--- config.mk ---
export PLATFORM = asap7
export DESIGN_NAME = fixed_point_complex_multiplier_flat
export DESIGN_NICKNAME = d
export VERILOG_FILES = /design/src/rtl/fixed_point_complex_multiplier_if.sv /design/src/rtl/fixed_point_complex_multiplier.sv /design/src/flat_wrapper.sv
export SDC_FILE = /design/constraint.sdc
export NUM_CORES = 2
export LEC_CHECK = 0
export BUFFER_PORTS_ARGS = -buffer_cell BUFx2_ASAP7_75t_R
export CAP_MARGIN = 20
export CORE_UTILIZATION = 59
export CORNER = TC
export CTS_BUF_LIST = BUFx2_ASAP7_75t_R
export DETAILED_ROUTE_END_ITERATION = 12
export HOLD_SLACK_MARGIN = 8.0
export MAX_ROUTING_LAYER = M5
export PLACE_DENSITY = 0.88
export SETUP_SLACK_MARGIN = 5.0
export SYNTH_ARGS = -nofsm -noshare
export SYNTH_HDL_FRONTEND = slang
export SYNTH_SLANG_ARGS = --single-unit
--- constraint.sdc ---
# times in ps, capacitances in fF
create_clock -name clk -period 1040 [get_ports clk]
set_clock_uncertainty 5 [all_clocks]
set_input_delay 52 -clock clk [delete_from_list [all_inputs] [get_ports clk]]
set_output_delay 52 -clock clk [all_outputs]
set_load 2 [all_outputs]
--- src/rtl/fixed_point_complex_multiplier_if.sv ---
// Streaming bus of the fixed-point complex multiplier: operand channel,
// result channel, and the sticky-overflow side band.
interface fixed_point_complex_multiplier_if #(
  parameter int WIDTH = 16
);
  logic                    in_valid;
  logic                    in_ready;
  logic signed [WIDTH-1:0] a_re;
  logic signed [WIDTH-1:0] a_im;
  logic signed [WIDTH-1:0] b_re;
  logic signed [WIDTH-1:0] b_im;
  logic                    out_valid;
  logic                    out_ready;
  logic signed [WIDTH-1:0] p_re;
  logic signed [WIDTH-1:0] p_im;
  logic                    sat_re;
  logic                    sat_im;
  logic                    clear_flags;
  logic                    overflow_sticky;

  modport slave (
    input  in_valid, a_re, a_im, b_re, b_im, out_ready, clear_flags,
    output in_ready, out_valid, p_re, p_im, sat_re, sat_im, overflow_sticky
  );

  modport master (
    output in_valid, a_re, a_im, b_re, b_im, out_ready, clear_flags,
    input  in_ready, out_valid, p_re, p_im, sat_re, sat_im, overflow_sticky
  );
endinterface

--- src/rtl/fixed_point_complex_multiplier.sv ---
// Three-stage signed fixed-point complex multiplier with truncate/round,
// saturation and a single global stall driven by downstream backpressure.
module fixed_point_complex_multiplier #(
  parameter int WIDTH             = 16,
  parameter int EXP_WIDTH_A       = 15,
  parameter int EXP_WIDTH_B       = 5,
  parameter int EXP_WIDTH_PRODUCT = 5,
  parameter int ROUND             = 0
) (
  input logic                             clk,
  input logic                             reset,
  fixed_point_complex_multiplier_if.slave bus
);
  localparam int S      = EXP_WIDTH_A + EXP_WIDTH_B - EXP_WIDTH_PRODUCT;
  localparam int STAGES = 3;
  localparam int PW     = 2 * WIDTH;
  localparam int SW     = 2 * WIDTH + 2;  // sum bit + headroom for rounding add

  localparam logic signed [SW-1:0] MAXV = {{(SW-WIDTH+1){1'b0}}, {(WIDTH-1){1'b1}}};
  localparam logic signed [SW-1:0] MINV = {{(SW-WIDTH+1){1'b1}}, {(WIDTH-1){1'b0}}};
  localparam logic signed [SW-1:0] RND  = (ROUND != 0) ? (SW'(1) <<< (S-1)) : '0;

  generate
    if (S < 1) begin : g_bad_shift
      $error("fixed_point_complex_multiplier: shift amount must be >= 1");
    end
  endgenerate

  logic [STAGES:1]         vld_pipe_q;
  logic signed [WIDTH-1:0] ar_q, ai_q, br_q, bi_q;
  logic signed [PW-1:0]    rr_q, ii_q, ri_q, ir_q;
  logic signed [WIDTH-1:0] p_re_q, p_im_q, p_re_d, p_im_d;
  logic                    sat_re_q, sat_im_q, sat_re_d, sat_im_d;
  logic                    sticky_q;
  logic                    adv;
  logic signed [SW-1:0]    re_w, im_w;

  assign adv = bus.out_ready || !vld_pipe_q[STAGES];

  // Returns {saturated, value}: shift first, then clamp the wide result.
  function automatic logic [WIDTH:0] rnd_sat(input logic signed [SW-1:0] x);
    logic signed [SW-1:0] r;
    r = (x + RND) >>> S;
    if (r > MAXV)      rnd_sat = {1'b1, MAXV[WIDTH-1:0]};
    else if (r < MINV) rnd_sat = {1'b1, MINV[WIDTH-1:0]};
    else               rnd_sat = {1'b0, r[WIDTH-1:0]};
  endfunction

  always_comb begin
    re_w = SW'(rr_q) - SW'(ii_q);
    im_w = SW'(ri_q) + SW'(ir_q);
    {sat_re_d, p_re_d} = rnd_sat(re_w);
    {sat_im_d, p_im_d} = rnd_sat(im_w);
  end

  always_ff @(posedge clk) begin
    if (reset) begin
      vld_pipe_q <= '0;
      ar_q       <= '0;
      ai_q       <= '0;
      br_q       <= '0;
      bi_q       <= '0;
      rr_q       <= '0;
      ii_q       <= '0;
      ri_q       <= '0;
      ir_q       <= '0;
      p_re_q     <= '0;
      p_im_q     <= '0;
      sat_re_q   <= 1'b0;
      sat_im_q   <= 1'b0;
      sticky_q   <= 1'b0;
    end else begin
      if (adv) begin
        vld_pipe_q <= {vld_pipe_q[STAGES-1:1], bus.in_valid};
        ar_q       <= bus.a_re;
        ai_q       <= bus.a_im;
        br_q       <= bus.b_re;
        bi_q       <= bus.b_im;
        rr_q       <= ar_q * br_q;
        ii_q       <= ai_q * bi_q;
        ri_q       <= ar_q * bi_q;
        ir_q       <= ai_q * br_q;
        p_re_q     <= p_re_d;
        p_im_q     <= p_im_d;
        sat_re_q   <= sat_re_d;
        sat_im_q   <= sat_im_d;
      end
      // A saturated result leaving the block beats a simultaneous clear.
      if (vld_pipe_q[STAGES] && bus.out_ready && (sat_re_q || sat_im_q))
        sticky_q <= 1'b1;
      else if (bus.clear_flags)
        sticky_q <= 1'b0;
    end
  end

  assign bus.in_ready        = adv;
  assign bus.out_valid       = vld_pipe_q[STAGES];
  assign bus.p_re            = p_re_q;
  assign bus.p_im            = p_im_q;
  assign bus.sat_re          = sat_re_q;
  assign bus.sat_im          = sat_im_q;
  assign bus.overflow_sticky = sticky_q;
endmodule

--- src/flat_wrapper.sv ---
// flat-port wrapper written by rule: the top's interface ports become plain ports
module fixed_point_complex_multiplier_flat 
#(
  parameter int WIDTH             = 16,
  parameter int EXP_WIDTH_A       = 15,
  parameter int EXP_WIDTH_B       = 5,
  parameter int EXP_WIDTH_PRODUCT = 5,
  parameter int ROUND             = 0
)
  (clk, reset, bus_in_valid, bus_a_re, bus_a_im, bus_b_re, bus_b_im, bus_out_ready, bus_clear_flags, bus_in_ready, bus_out_valid, bus_p_re, bus_p_im, bus_sat_re, bus_sat_im, bus_overflow_sticky);
  fixed_point_complex_multiplier_if #(.WIDTH(WIDTH)) bus_i ();
  input logic clk;
  input logic reset;
  input wire logic [$bits(bus_i.in_valid)-1:0] bus_in_valid;
  input wire logic [$bits(bus_i.a_re)-1:0] bus_a_re;
  input wire logic [$bits(bus_i.a_im)-1:0] bus_a_im;
  input wire logic [$bits(bus_i.b_re)-1:0] bus_b_re;
  input wire logic [$bits(bus_i.b_im)-1:0] bus_b_im;
  input wire logic [$bits(bus_i.out_ready)-1:0] bus_out_ready;
  input wire logic [$bits(bus_i.clear_flags)-1:0] bus_clear_flags;
  output wire logic [$bits(bus_i.in_ready)-1:0] bus_in_ready;
  output wire logic [$bits(bus_i.out_valid)-1:0] bus_out_valid;
  output wire logic [$bits(bus_i.p_re)-1:0] bus_p_re;
  output wire logic [$bits(bus_i.p_im)-1:0] bus_p_im;
  output wire logic [$bits(bus_i.sat_re)-1:0] bus_sat_re;
  output wire logic [$bits(bus_i.sat_im)-1:0] bus_sat_im;
  output wire logic [$bits(bus_i.overflow_sticky)-1:0] bus_overflow_sticky;
  assign bus_i.in_valid = bus_in_valid;
  assign bus_i.a_re = bus_a_re;
  assign bus_i.a_im = bus_a_im;
  assign bus_i.b_re = bus_b_re;
  assign bus_i.b_im = bus_b_im;
  assign bus_i.out_ready = bus_out_ready;
  assign bus_i.clear_flags = bus_clear_flags;
  assign bus_in_ready = bus_i.in_ready;
  assign bus_out_valid = bus_i.out_valid;
  assign bus_p_re = bus_i.p_re;
  assign bus_p_im = bus_i.p_im;
  assign bus_sat_re = bus_i.sat_re;
  assign bus_sat_im = bus_i.sat_im;
  assign bus_overflow_sticky = bus_i.overflow_sticky;
  fixed_point_complex_multiplier #(.WIDTH(WIDTH), .EXP_WIDTH_A(EXP_WIDTH_A), .EXP_WIDTH_B(EXP_WIDTH_B), .EXP_WIDTH_PRODUCT(EXP_WIDTH_PRODUCT), .ROUND(ROUND)) u_core (.clk(clk), .reset(reset), .bus(bus_i));
endmodule
==> results.yml <==
worst_setup_path:
  cpMostUsedCell: "FAx1"
  cp_max_fo: 9
  slowest_stage: "FAx1"
  worstSetupPathType: "register to register"
  crit_path_end_kind: "register"
  arrival_ps: 1121
  cpPeakStageDelay_ps: 94
  required_ps: 1132
  r2r_slack_ps: 11
  critical-path-top-delay-family: "adder cells"
  critPathBufInv: 5
  worstSetupStartpointType: "register"
logic_synthesis:
  synthCells: 6565
  synth_nets: 7556
  ys_warn_count: 1
  synth_top_cell_by_area: "FAx1"
  syn_avg_cell_area_um2: 0.111
  async_flop_share: 0
  synth-seq-cells: 230
  syn_area_um2: 731
  yosysUniqueCellTypes: 44
  yosysMostFrequentCell: "INVx1"
  synth_ff_type: "DFFHQNx1"
  ys_seq_area_frac: 0.0917
  synth_area_leaders: "FAx1, NOR2x1, INVx1"
  synthTopCellsByCount: "INVx1, NOR2x1, FAx1, BUFx2, XNOR2x2"
  yosysTopAreaCellShare: 0.257
clocking:
  cts_tree: "built"
  clk_latency_ps: 123
  clk_pin_slew_ps: 30
  cts_root_buffer: "BUFx2"
  clock_path_buffers: 3
  htree_num_levels: 2
  cts_sinks: 230
  numCtsBuffers: 45
detailed_routing:
  drc: 0
  first_pass_iters: 4
  wl_m4_um: 2740
  drtAntennaViolNets: 0
  routed_wirelength_um: 16400
  dr_wl_m3_um: 8700
  drt-initial-drc-count: 1310
  top_layer: "M5"
  wl_m2_um: 4540
  vias_per_cell: 7.38
  via_count: 52600
  wl_per_cell_um: 2.30
placement:
  io_buffers: 105
  dp_hpwl_um: 13100
  gp_congestion: 0.713
timing:
  hold_violations: 0
  drv_slew: 0
  max_slew_margin: 0.277
  finalCritPeriodShare: 0.989
  tightest_slew_ps: 231
  tns_ps: 0
  fmax_ghz: 0.972
  rsz0062_at_grt: "no"
  fin_crit_ps: 1029
  finalSetupViolCount: 0
power_and_ir_drop:
  p_total_w: 0.00371
  powerDensity_nw_per_um2: 4870
  clkPwrFrac: 0.049
  peakVddDrop_v: 0.00248
  p_leak_nw: 624
  p_sw_frac: 0.491
  p_seq_frac: 0.139
  p_int_w: 0.00188
  power.net_switching_w: 0.00182
  p_comb_frac: 0.812
cells_and_area:
  layout-drive-gt1-share: 0.338
  regArea_um2: 67.9
  nets: 7749
  fillers: 5172
  multi_input_area_um2: 566
  area_growth_pct: 4.19
  antenna_cells: 0
global_routing:
  grt_use_total: 0.186
  grt.overflow.total: 0
  grt_pass1_vias: 50800
  grt_pass1_wl_um: 25900
  grt_max_degree: 140
floorplan:
  fp.dieH_um: 37.2
  num_rows: 130
  io_pins: 106
  die_area_um2: 1380
  core_um2: 1230
  initial_utilization: 0.593
  dieWidth_um: 37.2
run:
  maxCapViolCount: 0
outcome:
  status: "complete, no violations"
worst_hold_path:
  min_path_type: "input pin to register"
area by class of cell:
cell class                 instances  area share
clock buffer                      61     0.00584
clock inverter                    20     0.00165
inverter                        1619      0.0931
multi-input combinational       4341       0.742
sequential                       230      0.0891
tap                              326      0.0125
timing repair buffer             521      0.0554
cell usage in the layout, fill, tap and decap left out, drive strengths merged, types with 4 or more instances in the layout:
cell type	synthesis	final
AND2	177	177
AND3	52	52
AND4	19	19
AND5	4	4
AO21	111	111
AO211	5	5
AO22	7	7
AO221	14	14
AO31	16	16
AO32	14	14
AOI21	36	36
AOI211	15	15
AOI221	35	35
BUF	375	582
DFFHQN	230	230
FA	922	922
INV	1619	1639
MAJ	213	213
NAND2	251	251
NAND3	9	9
NOR2	1025	1025
NOR3	7	7
OA21	159	159
OA211	190	190
OA22	12	12
OA31	13	13
OAI21	32	32
OR2	243	243
OR3	140	140
OR4	4	4
XNOR2	355	355
XOR2	248	248
worst min-delay path, delay by kind of cell:
| kind | cells | cell delay (ps) |
|---|---|---|
| buffers and inverters | 3 | 45 |
| and+or+nand+nor | 1 | 21 |
| AOI/OAI and AO/OA | 1 | 24 |
cells by family (layout without fill, tap and decap cells):
family,count (synthesis),count (layout),synth area share
AOI/OAI and AO/OA,670,670,0.112
xor gates and xnor gates,603,603,0.132
adders and majority gates,1135,1135,0.296
buffers and inverters,1994,2221,0.135
DFF,230,230,0.0917
and+or+nand+nor,1933,1933,0.234
routing by layer:
| layer | global-route usage | up-vias |
|---|---|---|
| M7 | - | - |
| M6 | - | 0 |
| M5 | 0.0213 | 0 |
| M4 | 0.0453 | 489 |
| M3 | 0.315 | 4732 |
| M2 | 0.311 | 29500 |
| M1 | - | 17900 |
path summary, 6_finish.rpt:
path / start / endpoint / cells past startpoint
max: u_core.br_q[4] / u_core.ir_q[30] / 25
min: bus_a_im[14] / u_core.ai_q[14] / 5
max reg2reg: u_core.br_q[4] / u_core.ir_q[30] / 25
min reg2reg: u_core.vld_pipe_q[2] / u_core.vld_pipe_q[3] / 1
sequential cells by signal, indices dropped and copies added (netlist names):
register                    cells
u_core.bus.sat_im               1
u_core.bus.overflow_sticky      1
u_core.rr_q                    32
u_core.vld_pipe_q               3
u_core.bi_q                    16
u_core.bus.p_im                16
u_core.ar_q                    16
u_core.br_q                    16
u_core.bus.sat_re               1
u_core.ai_q                    16
u_core.bus.p_re                16
u_core.ir_q                    32
u_core.ii_q                    32
u_core.ri_q                    32
timing repair:
action,4_1_cts,5_1_grt
setup buffers,0,10
hold buffers,241,17
gates resized for setup,0,1
endpoints found under the setup margin,0,2
hold endpoints to repair,75,17
through the flow:
stage,instance area (µm²),hold WS (ps),cells,utilization,worst slack (ps)
global placement,736,50.5,6768,0.596,39.9
global route,762,7.77,7118,0.617,5.48
floorplan,731,49.4,6565,-,15.8
finish,762,15.8,7118,0.617,11.1
detailed placement,736,52.1,6768,0.596,26.5
CTS,759,8.01,7090,0.615,23.3
power by group through the flow:
stage | clock network (W) | registers (W) | logic [W]
6_report | 0.000180 | 0.000517 | 0.00301
5_1_grt | 0.000190 | 0.000521 | 0.00314
3_5_place_dp | 0 | 0.000526 | 0.00297
2_1_floorplan | 0 | 0.000477 | 0.00267
3_3_place_gp | 0 | 0.000524 | 0.00291
4_1_cts | 0.000178 | 0.000514 | 0.00299
No activity file was read; power rests on OpenSTA's default activity.
